$ cat src/rtl/encoder_pkg.sv
// rtl/encoder_pkg.sv - shared types and default dimensions for the encoder sequencer
// Purpose: sequencer state enum, default image geometry and trace watchdog limit.
// Ports: none (package).
package encoder_pkg;

  typedef enum logic [2:0] {
    ST_IDLE  = 3'd0,
    ST_LOAD  = 3'd1,
    ST_SCAN  = 3'd2,
    ST_SEED  = 3'd3,
    ST_TRACE = 3'd4,
    ST_DONE  = 3'd5
  } state_t;

  localparam int IMG_W_DEF   = 16;
  localparam int IMG_H_DEF   = 16;
  localparam int ADDR_W_DEF  = 8;
  localparam int TIMEOUT_DEF = 1023;

endpackage

$ cat src/rtl/encoder_seq_if.sv
// rtl/encoder_seq_if.sv - pixel stream, image RAM port and tracer handoff bundle
// Purpose: groups the sequencer's bus signals.
// Ports (master = sequencer side):
//   pix_valid/pix_data in, pix_ready out   binary pixel load stream
//   mem_addr/mem_we/mem_wdata out, mem_rdata in   image RAM, 1-cycle read latency
//   trc_start/trc_x/trc_y out   seed handoff to tracer
//   trc_addr/trc_done in   tracer read address and completion
interface encoder_seq_if
  import encoder_pkg::*;
#(
  parameter int ADDR_W = ADDR_W_DEF,
  parameter int X_W    = $clog2(IMG_W_DEF),
  parameter int Y_W    = $clog2(IMG_H_DEF)
);

  logic              pix_valid;
  logic              pix_data;
  logic              pix_ready;
  logic [ADDR_W-1:0] mem_addr;
  logic              mem_we;
  logic              mem_wdata;
  logic              mem_rdata;
  logic              trc_start;
  logic [X_W-1:0]    trc_x;
  logic [Y_W-1:0]    trc_y;
  logic [ADDR_W-1:0] trc_addr;
  logic              trc_done;

  modport master (
    input  pix_valid, pix_data, mem_rdata, trc_addr, trc_done,
    output pix_ready, mem_addr, mem_we, mem_wdata, trc_start, trc_x, trc_y
  );

  modport slave (
    output pix_valid, pix_data, mem_rdata, trc_addr, trc_done,
    input  pix_ready, mem_addr, mem_we, mem_wdata, trc_start, trc_x, trc_y
  );

endinterface

$ cat src/rtl/raster_counter.sv
// rtl/raster_counter.sv - raster address counter with x/y split and terminal flag
// Purpose: row-major pixel address counter shared by image load and scan.
// Ports:
//   clk, reset   clock, synchronous active-high reset
//   clr, inc     clear (wins over inc), increment (wraps to 0 after last)
//   count        full address; x = low X_W bits, y = remaining bits
//   last         count is the final pixel address
module raster_counter
  import encoder_pkg::*;
#(
  parameter int ADDR_W = ADDR_W_DEF,
  parameter int X_W    = $clog2(IMG_W_DEF)
) (
  input  logic                  clk,
  input  logic                  reset,
  input  logic                  clr,
  input  logic                  inc,
  output logic [ADDR_W-1:0]     count,
  output logic [X_W-1:0]        x,
  output logic [ADDR_W-X_W-1:0] y,
  output logic                  last
);

  logic [ADDR_W-1:0] count_q, count_d;

  always_comb begin
    count_d = count_q;
    if (clr) begin
      count_d = '0;
    end else if (inc) begin
      count_d = count_q + ADDR_W'(1);
    end
  end

  always_ff @(posedge clk) begin
    if (reset) begin
      count_q <= '0;
    end else begin
      count_q <= count_d;
    end
  end

  assign count = count_q;
  assign x     = count_q[X_W-1:0];
  assign y     = count_q[ADDR_W-1:X_W];
  assign last  = &count_q;

endmodule

$ cat src/rtl/encoder_seq.sv
// rtl/encoder_seq.sv - frame load / foreground scan / tracer seed sequencer
// Purpose: loads a binary frame into the image RAM, scans it row-major for the
//   first foreground pixel, hands that seed to the boundary tracer and lends it
//   the RAM port until the trace completes.
// Ports:
//   clk, reset            clock, synchronous active-high reset
//   start                 frame start pulse (honoured only in IDLE)
//   bus (master)          pixel stream, RAM port, tracer handoff
//   busy, done            not idle; one-cycle completion pulse
//   found, err            foreground seen; trace watchdog expired
// Option: ENCODER_SEQ_TIMEOUT_EN enables the TRACE watchdog (TIMEOUT cycles);
//   without it TRACE waits indefinitely and err is 0.
module encoder_seq
  import encoder_pkg::*;
#(
  parameter int IMG_W   = IMG_W_DEF,
  parameter int IMG_H   = IMG_H_DEF,
  parameter int ADDR_W  = ADDR_W_DEF,
  parameter int TIMEOUT = TIMEOUT_DEF
) (
  input  logic          clk,
  input  logic          reset,
  input  logic          start,
  encoder_seq_if.master bus,
  output logic          busy,
  output logic          done,
  output logic          found,
  output logic          err
);

  localparam int X_W = $clog2(IMG_W);
  localparam int Y_W = $clog2(IMG_H);

  if (ADDR_W != X_W + Y_W) begin : g_bad_addr_w
    $error("ADDR_W must equal log2(IMG_W*IMG_H)");
  end
  if (TIMEOUT < 1) begin : g_bad_timeout
    $error("TIMEOUT must be at least 1");
  end

  state_t         state_q, state_d;
  logic           found_q, found_d;
  logic [X_W-1:0] trc_x_q, trc_x_d;
  logic [Y_W-1:0] trc_y_q, trc_y_d;
  // Set once the first scan read is in flight; from then on the counter holds
  // the address whose data is arriving while address+1 is being issued.
  logic           primed_q, primed_d;

  logic              cnt_clr, cnt_inc, cnt_last;
  logic [ADDR_W-1:0] cnt;
  logic [X_W-1:0]    cnt_x;
  logic [Y_W-1:0]    cnt_y;

`ifdef ENCODER_SEQ_TIMEOUT_EN
  localparam int WD_W = $clog2(TIMEOUT + 1);
  logic            err_q, err_d;
  logic [WD_W-1:0] wd_q, wd_d;
`endif

  raster_counter #(.ADDR_W(ADDR_W), .X_W(X_W)) u_cnt (
    .clk   (clk),
    .reset (reset),
    .clr   (cnt_clr),
    .inc   (cnt_inc),
    .count (cnt),
    .x     (cnt_x),
    .y     (cnt_y),
    .last  (cnt_last)
  );

  always_ff @(posedge clk) begin
    if (reset) begin
      state_q  <= ST_IDLE;
      found_q  <= 1'b0;
      trc_x_q  <= '0;
      trc_y_q  <= '0;
      primed_q <= 1'b0;
`ifdef ENCODER_SEQ_TIMEOUT_EN
      err_q    <= 1'b0;
      wd_q     <= '0;
`endif
    end else begin
      state_q  <= state_d;
      found_q  <= found_d;
      trc_x_q  <= trc_x_d;
      trc_y_q  <= trc_y_d;
      primed_q <= primed_d;
`ifdef ENCODER_SEQ_TIMEOUT_EN
      err_q    <= err_d;
      wd_q     <= wd_d;
`endif
    end
  end

  always_comb begin
    state_d  = state_q;
    found_d  = found_q;
    trc_x_d  = trc_x_q;
    trc_y_d  = trc_y_q;
    primed_d = primed_q;
    cnt_clr  = 1'b0;
    cnt_inc  = 1'b0;
`ifdef ENCODER_SEQ_TIMEOUT_EN
    err_d    = err_q;
    wd_d     = '0;
`endif
    case (state_q)
      ST_IDLE: begin
        if (start) begin
          state_d = ST_LOAD;
          cnt_clr = 1'b1;
          found_d = 1'b0;
          trc_x_d = '0;
          trc_y_d = '0;
`ifdef ENCODER_SEQ_TIMEOUT_EN
          err_d   = 1'b0;
`endif
        end
      end
      ST_LOAD: begin
        primed_d = 1'b0;
        if (bus.pix_valid) begin
          cnt_inc = 1'b1;
          if (cnt_last) begin
            state_d = ST_SCAN;
            cnt_clr = 1'b1;
          end
        end
      end
      ST_SCAN: begin
        if (!primed_q) begin
          primed_d = 1'b1;
        end else if (bus.mem_rdata) begin
          found_d = 1'b1;
          trc_x_d = cnt_x;
          trc_y_d = cnt_y;
          state_d = ST_SEED;
        end else if (cnt_last) begin
          state_d = ST_DONE;
        end else begin
          cnt_inc = 1'b1;
        end
      end
      ST_SEED: begin
        state_d = ST_TRACE;
      end
      ST_TRACE: begin
`ifdef ENCODER_SEQ_TIMEOUT_EN
        wd_d = wd_q + WD_W'(1);
        if (bus.trc_done) begin
          state_d = ST_DONE;
        end else if (wd_q == WD_W'(TIMEOUT - 1)) begin
          err_d   = 1'b1;
          found_d = 1'b1;
          state_d = ST_DONE;
        end
`else
        if (bus.trc_done) begin
          state_d = ST_DONE;
        end
`endif
      end
      ST_DONE: begin
        state_d = ST_IDLE;
      end
      default: begin
        state_d = ST_IDLE;
      end
    endcase
  end

  logic              pix_ready_c, mem_we_c, mem_wdata_c;
  logic [ADDR_W-1:0] mem_addr_c;

  always_comb begin
    pix_ready_c = (state_q == ST_LOAD);
    mem_we_c    = (state_q == ST_LOAD) && bus.pix_valid;
    mem_wdata_c = mem_we_c && bus.pix_data;
    mem_addr_c  = '0;
    case (state_q)
      ST_LOAD:  mem_addr_c = cnt;
      ST_SCAN:  mem_addr_c = primed_q ? cnt + ADDR_W'(1) : cnt;
      ST_TRACE: mem_addr_c = bus.trc_addr;
      default:  mem_addr_c = '0;
    endcase
  end

  assign bus.pix_ready = pix_ready_c;
  assign bus.mem_we    = mem_we_c;
  assign bus.mem_wdata = mem_wdata_c;
  assign bus.mem_addr  = mem_addr_c;
  assign bus.trc_start = (state_q == ST_SEED);
  assign bus.trc_x     = trc_x_q;
  assign bus.trc_y     = trc_y_q;
  assign busy          = (state_q != ST_IDLE);
  assign done          = (state_q == ST_DONE);
  assign found         = found_q;
`ifdef ENCODER_SEQ_TIMEOUT_EN
  assign err           = err_q;
`else
  assign err           = 1'b0;
`endif

endmodule
$ cat src/flat_wrapper.sv
// flat-port wrapper written by rule: the top's interface ports become plain ports
module encoder_seq_flat import encoder_pkg::*;
#(
  parameter int IMG_W   = IMG_W_DEF,
  parameter int IMG_H   = IMG_H_DEF,
  parameter int ADDR_W  = ADDR_W_DEF,
  parameter int TIMEOUT = TIMEOUT_DEF
)
  (clk, reset, start, busy, done, found, err, bus_pix_valid, bus_pix_data, bus_mem_rdata, bus_trc_addr, bus_trc_done, bus_pix_ready, bus_mem_addr, bus_mem_we, bus_mem_wdata, bus_trc_start, bus_trc_x, bus_trc_y);
  encoder_seq_if #(.ADDR_W(ADDR_W)) bus_i ();
  input  logic clk;
  input  logic reset;
  input  logic start;
  output logic busy;
  output logic done;
  output logic found;
  output logic err;
  input wire logic [$bits(bus_i.pix_valid)-1:0] bus_pix_valid;
  input wire logic [$bits(bus_i.pix_data)-1:0] bus_pix_data;
  input wire logic [$bits(bus_i.mem_rdata)-1:0] bus_mem_rdata;
  input wire logic [$bits(bus_i.trc_addr)-1:0] bus_trc_addr;
  input wire logic [$bits(bus_i.trc_done)-1:0] bus_trc_done;
  output wire logic [$bits(bus_i.pix_ready)-1:0] bus_pix_ready;
  output wire logic [$bits(bus_i.mem_addr)-1:0] bus_mem_addr;
  output wire logic [$bits(bus_i.mem_we)-1:0] bus_mem_we;
  output wire logic [$bits(bus_i.mem_wdata)-1:0] bus_mem_wdata;
  output wire logic [$bits(bus_i.trc_start)-1:0] bus_trc_start;
  output wire logic [$bits(bus_i.trc_x)-1:0] bus_trc_x;
  output wire logic [$bits(bus_i.trc_y)-1:0] bus_trc_y;
  assign bus_i.pix_valid = bus_pix_valid;
  assign bus_i.pix_data = bus_pix_data;
  assign bus_i.mem_rdata = bus_mem_rdata;
  assign bus_i.trc_addr = bus_trc_addr;
  assign bus_i.trc_done = bus_trc_done;
  assign bus_pix_ready = bus_i.pix_ready;
  assign bus_mem_addr = bus_i.mem_addr;
  assign bus_mem_we = bus_i.mem_we;
  assign bus_mem_wdata = bus_i.mem_wdata;
  assign bus_trc_start = bus_i.trc_start;
  assign bus_trc_x = bus_i.trc_x;
  assign bus_trc_y = bus_i.trc_y;
  encoder_seq #(.IMG_W(IMG_W), .IMG_H(IMG_H), .ADDR_W(ADDR_W), .TIMEOUT(TIMEOUT)) u_core (.clk(clk), .reset(reset), .start(start), .bus(bus_i), .busy(busy), .done(done), .found(found), .err(err));
endmodule
$ cat config.mk
export PLATFORM = asap7
export DESIGN_NAME = encoder_seq_flat
export DESIGN_NICKNAME = d
export VERILOG_FILES = /design/src/rtl/encoder_pkg.sv /design/src/rtl/encoder_seq_if.sv /design/src/rtl/raster_counter.sv /design/src/rtl/encoder_seq.sv /design/src/flat_wrapper.sv
export SDC_FILE = /design/constraint.sdc
export NUM_CORES = 1
export LEC_CHECK = 0
export ABC_AREA = 1
export BUFFER_PORTS_ARGS = -buffer_cell BUFx3_ASAP7_75t_R
export CORE_UTILIZATION = 41
export CORNER = TC
export DETAILED_ROUTE_END_ITERATION = 16
export GPL_TIMING_DRIVEN = 0
export PLACE_DENSITY = 0.62
export SYNTH_ARGS = -nofsm -noshare
export SYNTH_HDL_FRONTEND = slang
export SYNTH_HIERARCHICAL = 1
export SYNTH_MINIMUM_KEEP_SIZE = 0
export SYNTH_SLANG_ARGS = --single-unit
export TNS_END_PERCENT = 10
$ cat constraint.sdc
# times in ps, capacitances in fF
create_clock -name clk -period 380 [get_ports clk]
set_clock_uncertainty 10 [all_clocks]
set_input_delay 38 -clock clk [delete_from_list [all_inputs] [get_ports clk]]
set_output_delay 38 -clock clk [all_outputs]
set_load 10 [all_outputs]
$ cat asap7_excerpts/config.mk
# From asap7/config.mk (excerpt)
# A value set with ?= is a default, which the design's own settings replace.
export DONT_USE_CELLS          = *x1p*_ASAP7* *xp*_ASAP7*
export DONT_USE_CELLS          += SDF* ICG*
export PLACE_DENSITY ?= 0.60
export MIN_ROUTING_LAYER       ?= M2
export MIN_CLK_ROUTING_LAYER   ?= M4
export MAX_ROUTING_LAYER       ?= M7
$ cat asap7_excerpts/tech.lef
# From asap7/lef/asap7_tech_1x_201209.lef (excerpt)
LAYER M1
  TYPE ROUTING ;
  DIRECTION VERTICAL ;
  PITCH 0.036 ;
  WIDTH 0.018 ;
END M1
LAYER M2
  TYPE ROUTING ;
  DIRECTION HORIZONTAL ;
  WIDTH 0.018 ;
  PITCH 0.045 0.036 ;
END M2
LAYER M3
  TYPE ROUTING ;
  DIRECTION VERTICAL ;
  PITCH 0.036 ;
  WIDTH 0.018 ;
END M3
LAYER M4
  TYPE ROUTING ;
  DIRECTION HORIZONTAL ;
  PITCH 0.048 ;
  WIDTH 0.024 ;
END M4
LAYER M5
  TYPE ROUTING ;
  DIRECTION VERTICAL ;
  PITCH 0.048 ;
  WIDTH 0.024 ;
END M5
LAYER M6
  TYPE ROUTING ;
  DIRECTION HORIZONTAL ;
  PITCH 0.064 ;
  WIDTH 0.032 ;
END M6
LAYER M7
  TYPE ROUTING ;
  DIRECTION VERTICAL ;
  PITCH 0.064 ;
  WIDTH 0.032 ;
  TYPE ROUTING ;
  DIRECTION VERTICAL ;
END M7
# From asap7/lef/asap7sc7p5t_28_R_1x_220121a.lef (excerpt)
SITE asap7sc7p5t
  CLASS CORE ;
  SIZE 0.054 BY 0.270 ;
END asap7sc7p5t
$ cat asap7_excerpts/setRC.tcl
# From asap7/setRC.tcl (excerpt)
# kohm/um and fF/um, for estimates until the routed wires are extracted.
set_layer_rc -layer M2 -resistance 4.62311E-02 -capacitance 1.84542E-01
set_layer_rc -layer M3 -resistance 3.63251E-02 -capacitance 1.53955E-01
set_layer_rc -layer M4 -resistance 2.03083E-02 -capacitance 1.89434E-01
set_layer_rc -layer M5 -resistance 1.93005E-02 -capacitance 1.71593E-01
set_layer_rc -layer M6 -resistance 1.18619E-02 -capacitance 1.76146E-01
set_layer_rc -layer M7 -resistance 1.25311E-02 -capacitance 1.47030E-01
set_wire_rc -signal -resistance 3.23151E-02 -capacitance 1.73323E-01
set_wire_rc -clock -resistance 5.13971E-02 -capacitance 1.44549E-01
$ cat asap7_excerpts/cells.lib
/* An excerpt, not the whole library; the values are those that the flow read. It holds, for a
   selection of cell families, the type with the most instances after synthesis of run 1. It also
   covers part of the worst setup path after layout of run 1. Some of that path's arcs have their
   delay table, with only the index points near the path's slews and loads. Where several tables fit
   an arc's edges, the slowest sets its delay; tables that set no delay on this path are left out.
   Further tables are examples, with their first few index points only. All files have the units and
   conditions of the first. Everything else is left out. */
/* asap7/lib/NLDM/asap7sc7p5t_AO_RVT_TT_nldm_211120.lib.gz */
library (asap7sc7p5t_AO_RVT_TT_nldm_211120) {
  delay_model : table_lookup;
  capacitive_load_unit (1,ff);
  leakage_power_unit : "1pW";
  time_unit : "1ps";
  voltage_unit : "1V";
  nom_temperature : 25;
  nom_voltage : 0.7;
  operating_conditions (PVT_0P7V_25C) {
    process : 1;
    temperature : 25;
    voltage : 0.7;
  }
  power_lut_template (power_template_7x7_x1) {
    variable_1 : input_transition_time;
    variable_2 : total_output_net_capacitance;
  }
  cell (AOI21x1_ASAP7_75t_R) {
    area : 0.11664;
    leakage_power () {
      value : 126.959;
    }
    pin (Y) {
      direction : output;
      function : "(!A1 * !B) + (!A2 * !B)";
      max_capacitance : 23.04;
      internal_power () {
        related_pin : "B";
        when : "(!A1 * !A2)";
        rise_power (power_template_7x7_x1) {
          index_1 ("5, 10");
          index_2 ("0.36, 0.72");
          values ( \
            "0.253657, 0.257604", \
            "0.247912, 0.252821" \
          );
        }
      }
    }
    pin (A1) {
      direction : input;
      capacitance : 1.11252;
    }
    pin (A2) {
      direction : input;
      capacitance : 0.963289;
    }
    pin (B) {
      direction : input;
      capacitance : 1.13437;
    }
  }
}
/* asap7/lib/NLDM/asap7sc7p5t_INVBUF_RVT_TT_nldm_220122.lib.gz */
library (asap7sc7p5t_INVBUF_RVT_TT_nldm_211120) {
  lu_table_template (delay_template_7x7_x1) {
    variable_1 : input_net_transition;
    variable_2 : total_output_net_capacitance;
  }
  cell (BUFx3_ASAP7_75t_R) {
    area : 0.08748;
    pin (Y) {
      direction : output;
      function : "A";
      max_capacitance : 92.16;
      timing () {
        related_pin : "A";
        timing_sense : positive_unate;
        timing_type : combinational;
        cell_rise (delay_template_7x7_x1) {
          index_1 ("20, 40");
          index_2 ("5.76, 11.52");
          values ( \
            "26.961, 34.7612", \
            "32.3295, 40.228" \
          );
        }
      }
    }
    pin (A) {
      direction : input;
      capacitance : 0.62959;
    }
  }
  cell (INVx1_ASAP7_75t_R) {
    area : 0.04374;
    leakage_power () {
      value : 51.1588;
    }
    pin (Y) {
      direction : output;
      function : "!A";
      max_capacitance : 46.08;
    }
    pin (A) {
      direction : input;
      capacitance : 0.619928;
    }
  }
}
/* asap7/lib/NLDM/asap7sc7p5t_OA_RVT_TT_nldm_211120.lib.gz */
library (asap7sc7p5t_OA_RVT_TT_nldm_211120) {
  lu_table_template (delay_template_7x7_x1) {
    variable_1 : input_net_transition;
    variable_2 : total_output_net_capacitance;
  }
  cell (OAI21x1_ASAP7_75t_R) {
    area : 0.11664;
    pin (Y) {
      direction : output;
      function : "(!A1 * !A2) + (!B)";
      max_capacitance : 46.08;
      timing () {
        related_pin : "A2";
        timing_sense : negative_unate;
        timing_type : combinational;
        cell_rise (delay_template_7x7_x1) {
          index_1 ("10, 20");
          index_2 ("0.72, 1.44, 2.88");
          values ( \
            "11.6909, 14.5349, 20.1832", \
            "14.1583, 17.2087, 22.8561" \
          );
        }
      }
    }
    pin (A1) {
      direction : input;
      capacitance : 1.1124;
    }
    pin (A2) {
      direction : input;
      capacitance : 0.952497;
    }
    pin (B) {
      direction : input;
      capacitance : 1.25069;
    }
  }
}
/* asap7/lib/NLDM/asap7sc7p5t_SEQ_RVT_TT_nldm_220123.lib */
library (asap7sc7p5t_SEQ_RVT_TT_nldm_220123) {
  power_lut_template (passive_power_template_7x1) {
    variable_1 : input_transition_time;
  }
  cell (DFFHQNx1_ASAP7_75t_R) {
    area : 0.2916;
    leakage_power () {
      value : 229.737;
    }
    pin (QN) {
      direction : output;
      function : "IQN";
      max_capacitance : 46.08;
    }
    pin (CLK) {
      direction : input;
      capacitance : 0.474736;
      internal_power () {
        when : "(!D * !QN)";
        fall_power (passive_power_template_7x1) {
          index_1 ("5, 10");
          values ( \
            "0.573837, 0.570405" \
          );
        }
      }
    }
    pin (D) {
      direction : input;
      capacitance : 0.558822;
    }
    ff (IQN,IQNN) {
      clocked_on : "CLK";
      next_state : "!D";
    }
  }
}
/* asap7/lib/NLDM/asap7sc7p5t_SIMPLE_RVT_TT_nldm_211120.lib.gz */
library (asap7sc7p5t_SIMPLE_RVT_TT_nldm_211120) {
  lu_table_template (delay_template_7x7_x1) {
    variable_1 : input_net_transition;
    variable_2 : total_output_net_capacitance;
  }
  cell (NAND2x1_ASAP7_75t_R) {
    area : 0.08748;
    pin (Y) {
      direction : output;
      function : "(!A) + (!B)";
      max_capacitance : 46.08;
      timing () {
        related_pin : "B";
        timing_sense : negative_unate;
        timing_type : combinational;
        cell_rise (delay_template_7x7_x1) {
          index_1 ("10, 20, 40");
          index_2 ("1.44, 2.88");
          values ( \
            "13.1686, 19.0423", \
            "16.7799, 22.6515", \
            "22.5123, 29.8862" \
          );
        }
      }
    }
    pin (A) {
      direction : input;
      capacitance : 0.990183;
    }
    pin (B) {
      direction : input;
      capacitance : 0.990331;
    }
  }
  cell (NOR2x1_ASAP7_75t_R) {
    area : 0.08748;
    leakage_power () {
      value : 82.0628;
    }
    pin (Y) {
      direction : output;
      function : "(!A * !B)";
      max_capacitance : 46.08;
      timing () {
        related_pin : "B";
        timing_sense : negative_unate;
        timing_type : combinational;
        cell_fall (delay_template_7x7_x1) {
          index_1 ("20, 40, 80");
          index_2 ("0.72, 1.44, 2.88, 5.76");
          values ( \
            "11.6821, 14.8341, 19.867, 29.299", \
            "15.2783, 19.5744, 26.2043, 36.3938", \
            "20.1884, 25.9605, 35.1044, 48.7026" \
          );
        }
      }
    }
    pin (A) {
      direction : input;
      capacitance : 1.00136;
    }
    pin (B) {
      direction : input;
      capacitance : 1.01718;
    }
  }
  cell (XNOR2x1_ASAP7_75t_R) {
    area : 0.17496;
    pin (Y) {
      direction : output;
      function : "(A * B) + (!A * !B)";
      max_capacitance : 46.08;
      timing () {
        related_pin : "B";
        timing_sense : positive_unate;
        timing_type : combinational;
        when : "A";
        cell_fall (delay_template_7x7_x1) {
          index_1 ("20, 40, 80");
          index_2 ("0.72, 1.44");
          values ( \
            "22.696, 25.1206", \
            "28.4958, 30.9651", \
            "36.5114, 39.0664" \
          );
        }
      }
    }
    pin (A) {
      direction : input;
      capacitance : 1.51956;
    }
    pin (B) {
      direction : input;
      capacitance : 1.51635;
    }
  }
}
* Use of the excerpt's cells after synthesis of run 1 *
cells by type
  cell              number  area (µm²)
  INVx1             32      1.400
  DFFHQNx1          21      6.124
  NOR2x1            19      1.662
  AOI21x1           17      1.983
  OAI21x1           17      1.983
  NAND2x1           14      1.225
  XNOR2x1           1       0.175
  BUFx3             1       0.087
  other types (23)  90      11.197
  total             212     25.836

* Worst setup path after layout of run 1, arc by arc *
Extracted parasitics: loads include the wires, and delays are computed at the effective capacitance, not at the whole load.

launch
  path type = register to output
  launch clock arrival = 47.6 ps

arcs
  cell      timing arc  transitions  wire delay to the input (ps)  input transition (ps)  fanout  output load (fF)  arc delay (ps)
  DFFHQNx1  CLK->QN     rise->rise   0.0                           36.9                   2       3.18              70.6
  INVx2     A->Y        rise->fall   0.2                           40.2                   7       5.35              23.0
  NAND2x1   A->Y        fall->rise   0.5                           27.8                   3       2.65              26.5
  NOR2x1    B->Y        rise->fall   0.2                           32.8                   3       2.95              24.1
  NAND2x1   B->Y        fall->rise   0.3                           29.3                   3       2.71              25.1
  NOR2x1    B->Y        rise->fall   0.1                           37.1                   2       2.68              24.3
  XNOR2x1   B->Y        fall->fall   0.2                           27.5                   1       1.03              25.9
  OAI21x1   A2->Y       fall->rise   0.1                           18.9                   1       0.70              13.8
  BUFx3     A->Y        rise->rise   0.1                           21.2                   1       10.15             32.7

end of the path
  arrival = 316.0 ps
  data required time = 332.0 ps
  slack = 16.0 ps

==> results.ini, run 1 <==
[status]
outcome = finished, final reports clean

[clock_network]
cts_max_level = 1
clock_path_buffers = 2
cts_made_buffers = 3
cts_root_buf = BUFx2
insertion_delay_ps = 48
cts_tree = built
hold_buffers = 0
clkSinkCount = 21
cts.clk_slew.worst_paths_ps = 38

[global_routing]
grt_max_degree = 13
track_usage_pct = 5.82
grt_pass1_vias = 1735
grt-ovfl-total = 0
grt_pass1_wl_um = 751

[setup_path]
cp_max_fo = 7
cp_slowest_cell = DFFHQNx1
crit_required_ps = 332
max_stage_delay_ps = 71
worstPathArrival_ps = 316
crit_type = register to output port
setup.worst_path.end_class = output port
crit_path_cell_trace = INVx2, NAND2x1, NOR2x1, NAND2x1, NOR2x1, XNOR2x1, OAI21x1, BUFx3
crit_path_start_kind = register

[timing]
setup_viol = 0
fmax_mhz = 2750
rsz0062_at_grt = no
holdWs_ps = 6.60
tightest_slew_ps = 85.5
hold_violations = 0
setup_tns_ps = 0
fin_crit_ps = 364
finalMaxSlewViolations = 0
timing.final.crit_share_pct = 95.8
slew-limit-headroom_pct = 73.3

[drt]
antenna_left = 0
wl_m4_um = 24
m3_length_um = 219
drtIter0Drc = 35
drtPass1Iterations = 2
wl_per_cell_um = 1.38
dr_total_vias = 1731
m2_length_um = 170
route.detailed.drc = 0
via_per_inst = 5.55
wirelength_um = 432

[final_layout]
syn_to_final_growth_pct = 21.1
layout.cells.non_filler = 312
antenna_cells = 0
final_area_um2 = 31.3
fin_util_pct = 50.7
num-nets-final = 270
drive_gt1_share_pct = 35.0

[floorplanning]
start_util_pct = 41.9
pin_count = 39
rows = 29
die_height_um = 9.94
die_w_um = 9.94
core_um2 = 61.7
die_area_um2 = 98.8

[yosys]
synth_seq_area_share_pct = 23.7
yosysWarnings = 34
synth_area_um2 = 25.8
synth_cell_type_count = 31
syn_nets = 227
syn_area_per_cell_um2 = 0.122
async_reset_ff_share_pct = 0
synth_ff_type = DFFHQNx1
ys_ff_latch = 21
syn_inst = 212

[placed_design]
place.gp.congestion = 0.560
place_area_um2 = 30.8
post-dp-hpwl_um = 368
io_buffers = 37
post-place-cells = 307

[hold_path]
min_path_type = input pin to register

[power]
power-per-cell-area_mw_per_mm2 = 10500
ir_drop_mv = 2.08
p_leak_nw = 30.0

[job]
maxCapViolCount = 0

## through the flow
stage	worst slack [ps]	power (mW)
final	16.0	0.330
after detailed placement	31.1	0.295
after CTS	1.11	0.332
after floorplan	41.2	0.265
after global placement	28.2	0.295
after global routing	0.259	0.344
## per-layer routing
metal  up-vias  GRT usage [%]  share of wire [%]
M7           -              0                  0
M6           0              0                  0
M5           0           1.81                4.4
M4          30           1.99                5.6
M3          56           11.9                 51
M2         887           12.5                 39
M1         758              -                  -
## cells in the mapped netlist (2+ instances only)
| cell | instances | area, um2 |
|---|---|---|
| INVx1 | 32 | 1.40 |
| DFFHQNx1 | 21 | 6.12 |
| NOR2x1 | 19 | 1.66 |
| AOI21x1 | 17 | 1.98 |
| OAI21x1 | 17 | 1.98 |
| NAND2x1 | 14 | 1.22 |
| NAND3x1 | 13 | 2.08 |
| BUFx2 | 11 | 0.802 |
| AND3x1 | 8 | 0.700 |
| NOR2x2 | 7 | 1.02 |
| NOR3x1 | 7 | 1.12 |
| AO21x1 | 6 | 0.525 |
| AND2x2 | 5 | 0.437 |
| NAND2x2 | 4 | 0.583 |
| AO22x1 | 3 | 0.394 |
| AOI22x1 | 3 | 0.437 |
| BUFx6f | 3 | 0.437 |
| XNOR2x2 | 3 | 0.481 |
| AO221x1 | 2 | 0.292 |
| AO32x1 | 2 | 0.233 |
| INVx2 | 2 | 0.117 |
| OA21x2 | 2 | 0.204 |
| OR2x2 | 2 | 0.175 |
| XOR2x2 | 2 | 0.321 |
## registers in the layout (all words and copies together) (netlist names)
signal,flops
u_core/u_cnt/count,8
u_core/bus.trc_y,4
u_core/found,1
u_core/primed_q,1
u_core/bus.trc_x,4
u_core/state_q,3
## placed cells by master, fill, tap and decap left out, types with 4 or more instances in the layout
cell type,count
DFFHQNx1,21
AND3x1,8
NOR3x1,7
BUFx3,39
AND2x2,5
NOR2x2,7
INVx1,31
AOI21x1,17
OAI21x1,17
NAND2x1,14
NAND2x2,4
AO21x1,6
BUFx2,14
NOR2x1,19
NAND3x1,13
## cell type report
class                      count  area, um2
fill                         371       30.4
multi-input combinational    138       16.2
sequential                    21       6.12
timing repair buffer          38       3.32
buffer                        17       1.82
tap                           58       1.69
inverter                      35       1.62
clock buffer                   4      0.423
tie                            1     0.0437
## critical path, delay by kind of cell (launching register included)
kind,cells,cell delay (ps)
simple gates,4,100
xor+xnor,1,26
flops,1,71
buf+inv,2,56
compound gates,1,14
## cell families after synthesis
logic type	after synthesis	share of synthesized area (%)
simple gates	80	35.7
compound gates	52	23.4
buf+inv	52	13.3
flops	21	23.7
xor+xnor	6	3.78
other cells	1	0.169
## where the power goes
group | switching (mW) | total [mW] | internal, mW | leakage (nW)
Clock | 0.0207 | 0.0399 | 0.0192 | 0.512
Sequential | 0.00494 | 0.0790 | 0.0741 | 4.61
Combinational | 0.140 | 0.211 | 0.0706 | 24.9
Total | 0.166 | 0.330 | 0.164 | 30.0
## worst paths after layout
| path | slack (ps) | cells after the start | from | endpoint |
|---|---|---|---|---|
| worst min register to register | 51 | 3 | u_core/bus.trc_x[0] | u_core/bus.trc_x[0] |
| worst min-delay path | 7 | 3 | reset | u_core/state_q[1] |
| worst max-delay path | 16 | 8 | u_core/u_cnt/count[0] | bus_mem_addr[5] |
| worst max register to register | 28 | 9 | u_core/state_q[0] | u_core/u_cnt/count[2] |
## what timing repair did
item	CTS	global route
gates resized for setup	0	1
setup buffers	0	1
endpoints found under the setup margin	0	3
No activity file was read; power rests on OpenSTA's default activity.
==> inputs of run 2 (changes only) <==
--- a/constraint.sdc
+++ b/constraint.sdc
@@ -5,2 +5,2 @@
 set_output_delay 38 -clock clk [all_outputs]
-set_load 10 [all_outputs]
+set_load 5 [all_outputs]
==> run 2 against run 1 <==
Compared with the run above:
- critical path depth unchanged
- critical endpoint unchanged
- largest power group unchanged
- sequential share of layout area increased by 0.055 points
- critical path type unchanged
- routed wire length increased by 0.69%
- hold slack improved by 0.17 ps
- total power decreased by 4.9%
==> results.ini, run 2 (synthesized netlist as in run 1, its figures left out) <==
[timing]
tightest_slew_ps = 86.7
setup_tns_ps = 0
finalMaxSlewViolations = 0
fmax_mhz = 2790
hold_violations = 0
timing.final.crit_share_pct = 94.3
slew-limit-headroom_pct = 72.9
setup_viol = 0
holdWs_ps = 6.77
rsz0062_at_grt = no
fin_crit_ps = 358

[final_layout]
n_fill_cell = 372
final_cell_mix = BUFx3 (38), INVx1 (31), DFFHQNx1 (21)
layout.cells.non_filler = 311
multi_input_area_um2 = 16.2
num-nets-final = 269
antenna_cells = 0
final_common_cell = BUFx3
final_area_um2 = 31.2
regArea_um2 = 6.12
drive_gt1_share_pct = 34.8
syn_to_final_growth_pct = 20.8
largest_reg_flops = 8

[setup_path]
reg2reg_from = u_core/state_q[0]
crit_required_ps = 332
cp_slowest_cell = DFFHQNx1
r2r_end = u_core/u_cnt/count[2]
crit_path_start_kind = register
crit_path_end = bus_mem_addr[5]
crit_path_cell_trace = INVx1, INVx1, NOR2x1, NAND2x1, NOR2x1, XNOR2x1, OAI21x1, BUFx3
worstPathArrival_ps = 310
cp_max_fo = 3
path_delay_family = simple AND/OR/NAND/NOR gates
crit_type = register to output port
reg2regPathDepth = 9
max_stage_delay_ps = 74
rrSetupSlack_ps = 27
setup.worst_path.end_class = output port
path_buf_inv = 3
critical_path_depth = 8
startpoint = u_core/u_cnt/count[1]

[global_routing]
grt_max_degree = 13
track_usage_pct = 5.82
grt_pass1_wl_um = 751
grt-ovfl-total = 0
grt_pass1_vias = 1735

[clock_network]
cts_tree = built
clkSinkCount = 21
hold_buffers = 0
clock_path_buffers = 2
cts_max_level = 1
cts.clk_slew.worst_paths_ps = 38
cts_root_buf = BUFx2
cts_made_buffers = 3
insertion_delay_ps = 48

[drt]
m2_length_um = 171
drtIter0Drc = 34
wl_per_cell_um = 1.40
wirelength_um = 435
wl_m4_um = 24
drtPass1Iterations = 4
antenna_left = 0
m3_length_um = 220
via_per_inst = 5.59
dr_total_vias = 1737
route.detailed.drc = 0

[power]
power-per-cell-area_mw_per_mm2 = 10100
p_leak_nw = 29.8
ir_drop_mv = 2.07

[floorplanning]
die_area_um2 = 98.8
core_um2 = 61.7
start_util_pct = 41.9
pin_count = 39
die_height_um = 9.94
die_w_um = 9.94
rows = 29

[placed_design]
post-place-cells = 307
place.gp.congestion = 0.560
place_area_um2 = 30.8
post-dp-hpwl_um = 368
io_buffers = 37

[job]
maxCapViolCount = 0

[status]
outcome = finished, final reports clean

[hold_path]
min_path_type = input pin to register

## run 2: cell types whose count changed in the layout (fill, tap and decap cells not counted), sizes merged
cell	change
BUF	-1
## run 2: report_power, final
group	total (mW)	internal, mW	switching (mW)
combinational	0.195	0.0703	0.124
clock	0.0399	0.0192	0.0207
sequential	0.0790	0.0741	0.00498
## run 2: worst min-delay path: cells and delay by family
family / cells / cell delay (ps)
buffers and inverters: 2 / 36
AO/OA/AOI/OAI: 1 / 10
## run 2: worst min-delay path by stage
stage                                    from                  end  slack, ps  depth (start not counted)
after floorplan                         reset    u_core/state_q[0]         45                          2
after global routing                    reset    u_core/state_q[1]          6                          3
after detailed placement  u_core/bus.trc_x[0]  u_core/bus.trc_x[0]         53                          3
after global placement    u_core/bus.trc_x[1]  u_core/bus.trc_x[1]         53                          3
after CTS                               reset    u_core/state_q[1]          5                          3
final                                   reset    u_core/state_q[1]          7                          3
## run 2: layer usage
layer | global-route usage [%] | share of wire, %
M6 | 0 | 0
M3 | 11.9 | 51
M4 | 1.99 | 5.5
M5 | 1.81 | 4.4
M7 | 0 | 0
M2 | 12.5 | 39
## run 2: stage by stage
stage	total power, mW	utilization (%)	worst slack [ps]
3_3_place_gp	0.278	49.8	28.2
2_1_floorplan	0.248	-	49.5
5_1_grt	0.327	50.5	6.64
6_report	0.314	50.5	21.7
4_1_cts	0.316	50.5	8.09
3_5_place_dp	0.278	49.8	31.1
## run 2: area by class of cell
type                            instances  share of cell area (%)
Buffer                                 17                    5.84
Timing Repair Buffer                   37                    10.4
Inverter                               35                    5.19
Clock buffer                            4                    1.36
Tap cell                               58                    5.42
Multi-Input combinational cell        138                    52.1
Sequential cell                        21                    19.6
Tie cell                                1                   0.140
## run 2: what timing repair did
action	4_1_cts	5_1_grt
gates resized for setup	0	1
endpoints found under the setup margin	0	2
setup buffers	0	0
==> inputs of run 3 (changes only) <==
Clock period 380 ps to 400 ps, I/O delays scaled along.
==> run 3 against run 2 <==
Compared with the run above:
- via count is essentially flat
- total power is 5.1% lower
- critical endpoint unchanged
- register-to-register slack gained 20 ps
- sequential share of layout area is essentially flat
- sequential power shrank 5.1%
==> results.ini, run 3 (synthesized netlist as in run 1, its figures left out) <==
[status]
outcome = finished, final reports clean

[timing]
hold_violations = 0
timing.final.crit_share_pct = 93.0
finalMaxSlewViolations = 0
slew-limit-headroom_pct = 73.3
holdWs_ps = 8.77
tightest_slew_ps = 85.5
fmax_mhz = 2690
setup_tns_ps = 0
rsz0062_at_grt = no
setup_viol = 0
fin_ws_ps = 28.0
fin_crit_ps = 372

[placed_design]
post-dp-hpwl_um = 368
place.gp.congestion = 0.560
dp_slack_ps = 51.1
io_buffers = 37
place_area_um2 = 30.8

[final_layout]
largest_reg_flops = 8
final_cell_mix = BUFx3 (38), INVx1 (32), DFFHQNx1 (21)
syn_to_final_growth_pct = 20.7
drive_gt1_share_pct = 34.4
fin_util_pct = 50.5
num-nets-final = 269
final_area_um2 = 31.2
final_common_cell = BUFx3
antenna_cells = 0

[setup_path]
crit_path_start_kind = register
crit_required_ps = 350
reg2reg_from = u_core/state_q[0]
cp_max_fo = 7
worstPathArrival_ps = 322
crit_type = register to output port
rrSetupSlack_ps = 47
startpoint = u_core/u_cnt/count[0]
setup.worst_path.end_class = output port

[global_routing]
grtUsagem4_pct = 1.99
busiest_layer = M2
grt_pass1_vias = 1735
grt_pass1_wl_um = 751
grt_max_degree = 13
grt-ovfl-total = 0
track_usage_pct = 5.82
global_route.usage.m2_pct = 12.5
m3_usage_pct = 11.9

[power]
ir_drop_mv = 1.97
power-per-cell-area_mw_per_mm2 = 9550
p_leak_nw = 29.7

[clock_network]
cts_made_buffers = 3
cts_resized = 0
hold_buffers = 0
clkSinkCount = 21
cts_max_level = 1
cts.clk_slew.worst_paths_ps = 38
cts_tree = built
insertion_delay_ps = 48
cts_root_buf = BUFx2
clock_path_buffers = 2
cts_setup_buffers = 0

[hold_path]
min_path_type = input pin to register
hp-start = reset

[drt]
antenna_left = 0
via_per_inst = 5.59
dr_total_vias = 1738
wirelength_um = 435
drtIter0Drc = 34
route.detailed.drc = 0
wl_per_cell_um = 1.40
drtPass1Iterations = 4

[floorplanning]
pin_count = 39
die_area_um2 = 98.8
die_height_um = 9.94
die_w_um = 9.94
start_util_pct = 41.9
rows = 29
core_um2 = 61.7

[job]
maxCapViolCount = 0

-- run 3: stage by stage --
stage          total power [mW]  cells
3_5_place_dp              0.264    307
4_1_cts                   0.300    311
6_report                  0.298    311
5_1_grt                   0.310    311
2_1_floorplan             0.236    212
3_3_place_gp              0.264    307
-- run 3: where the power goes --
part           leakage (nW)  internal [mW]  total (mW)  switching [mW]
sequential             4.61         0.0704      0.0750         0.00460
clock                 0.512         0.0182      0.0379          0.0197
combinational          24.6         0.0668       0.185           0.118
-- run 3: final timing paths --
| check | to | depth (start not counted) |
|---|---|---|
| worst max register to register | u_core/u_cnt/count[2] | 9 |
| worst max-delay path | bus_mem_addr[5] | 8 |
| worst min-delay path | u_core/state_q[1] | 3 |
| worst min register to register | u_core/bus.trc_x[0] | 3 |
-- run 3: worst max-delay path: stages, from the launching register on --
cell      delay (ps)
DFFHQNx1          68
INVx1             32
NAND2x1           32
NOR2x1            25
NAND2x1           25
NOR2x1            24
XNOR2x1           26
OAI21x1           14
BUFx3             26
-- run 3: layout make-up --
| class | instances | area, um2 |
|---|---|---|
| plain buffers | 17 | 1.82 |
| repair buffers | 37 | 3.24 |
| flip-flops and latches | 21 | 6.12 |
| inverters | 35 | 1.60 |
| well taps | 58 | 1.69 |
| fillers | 373 | 30.5 |
| tie cells | 1 | 0.0437 |
| multi-input cells | 138 | 16.2 |
| clock buffers | 4 | 0.423 |
-- run 3: layer usage --
metal  part of all wire [%]  wire, um
M4                      5.5        24
M2                       39       171
M7                        0         0
M3                       51       220
M5                      4.4        19
M6                        0         0
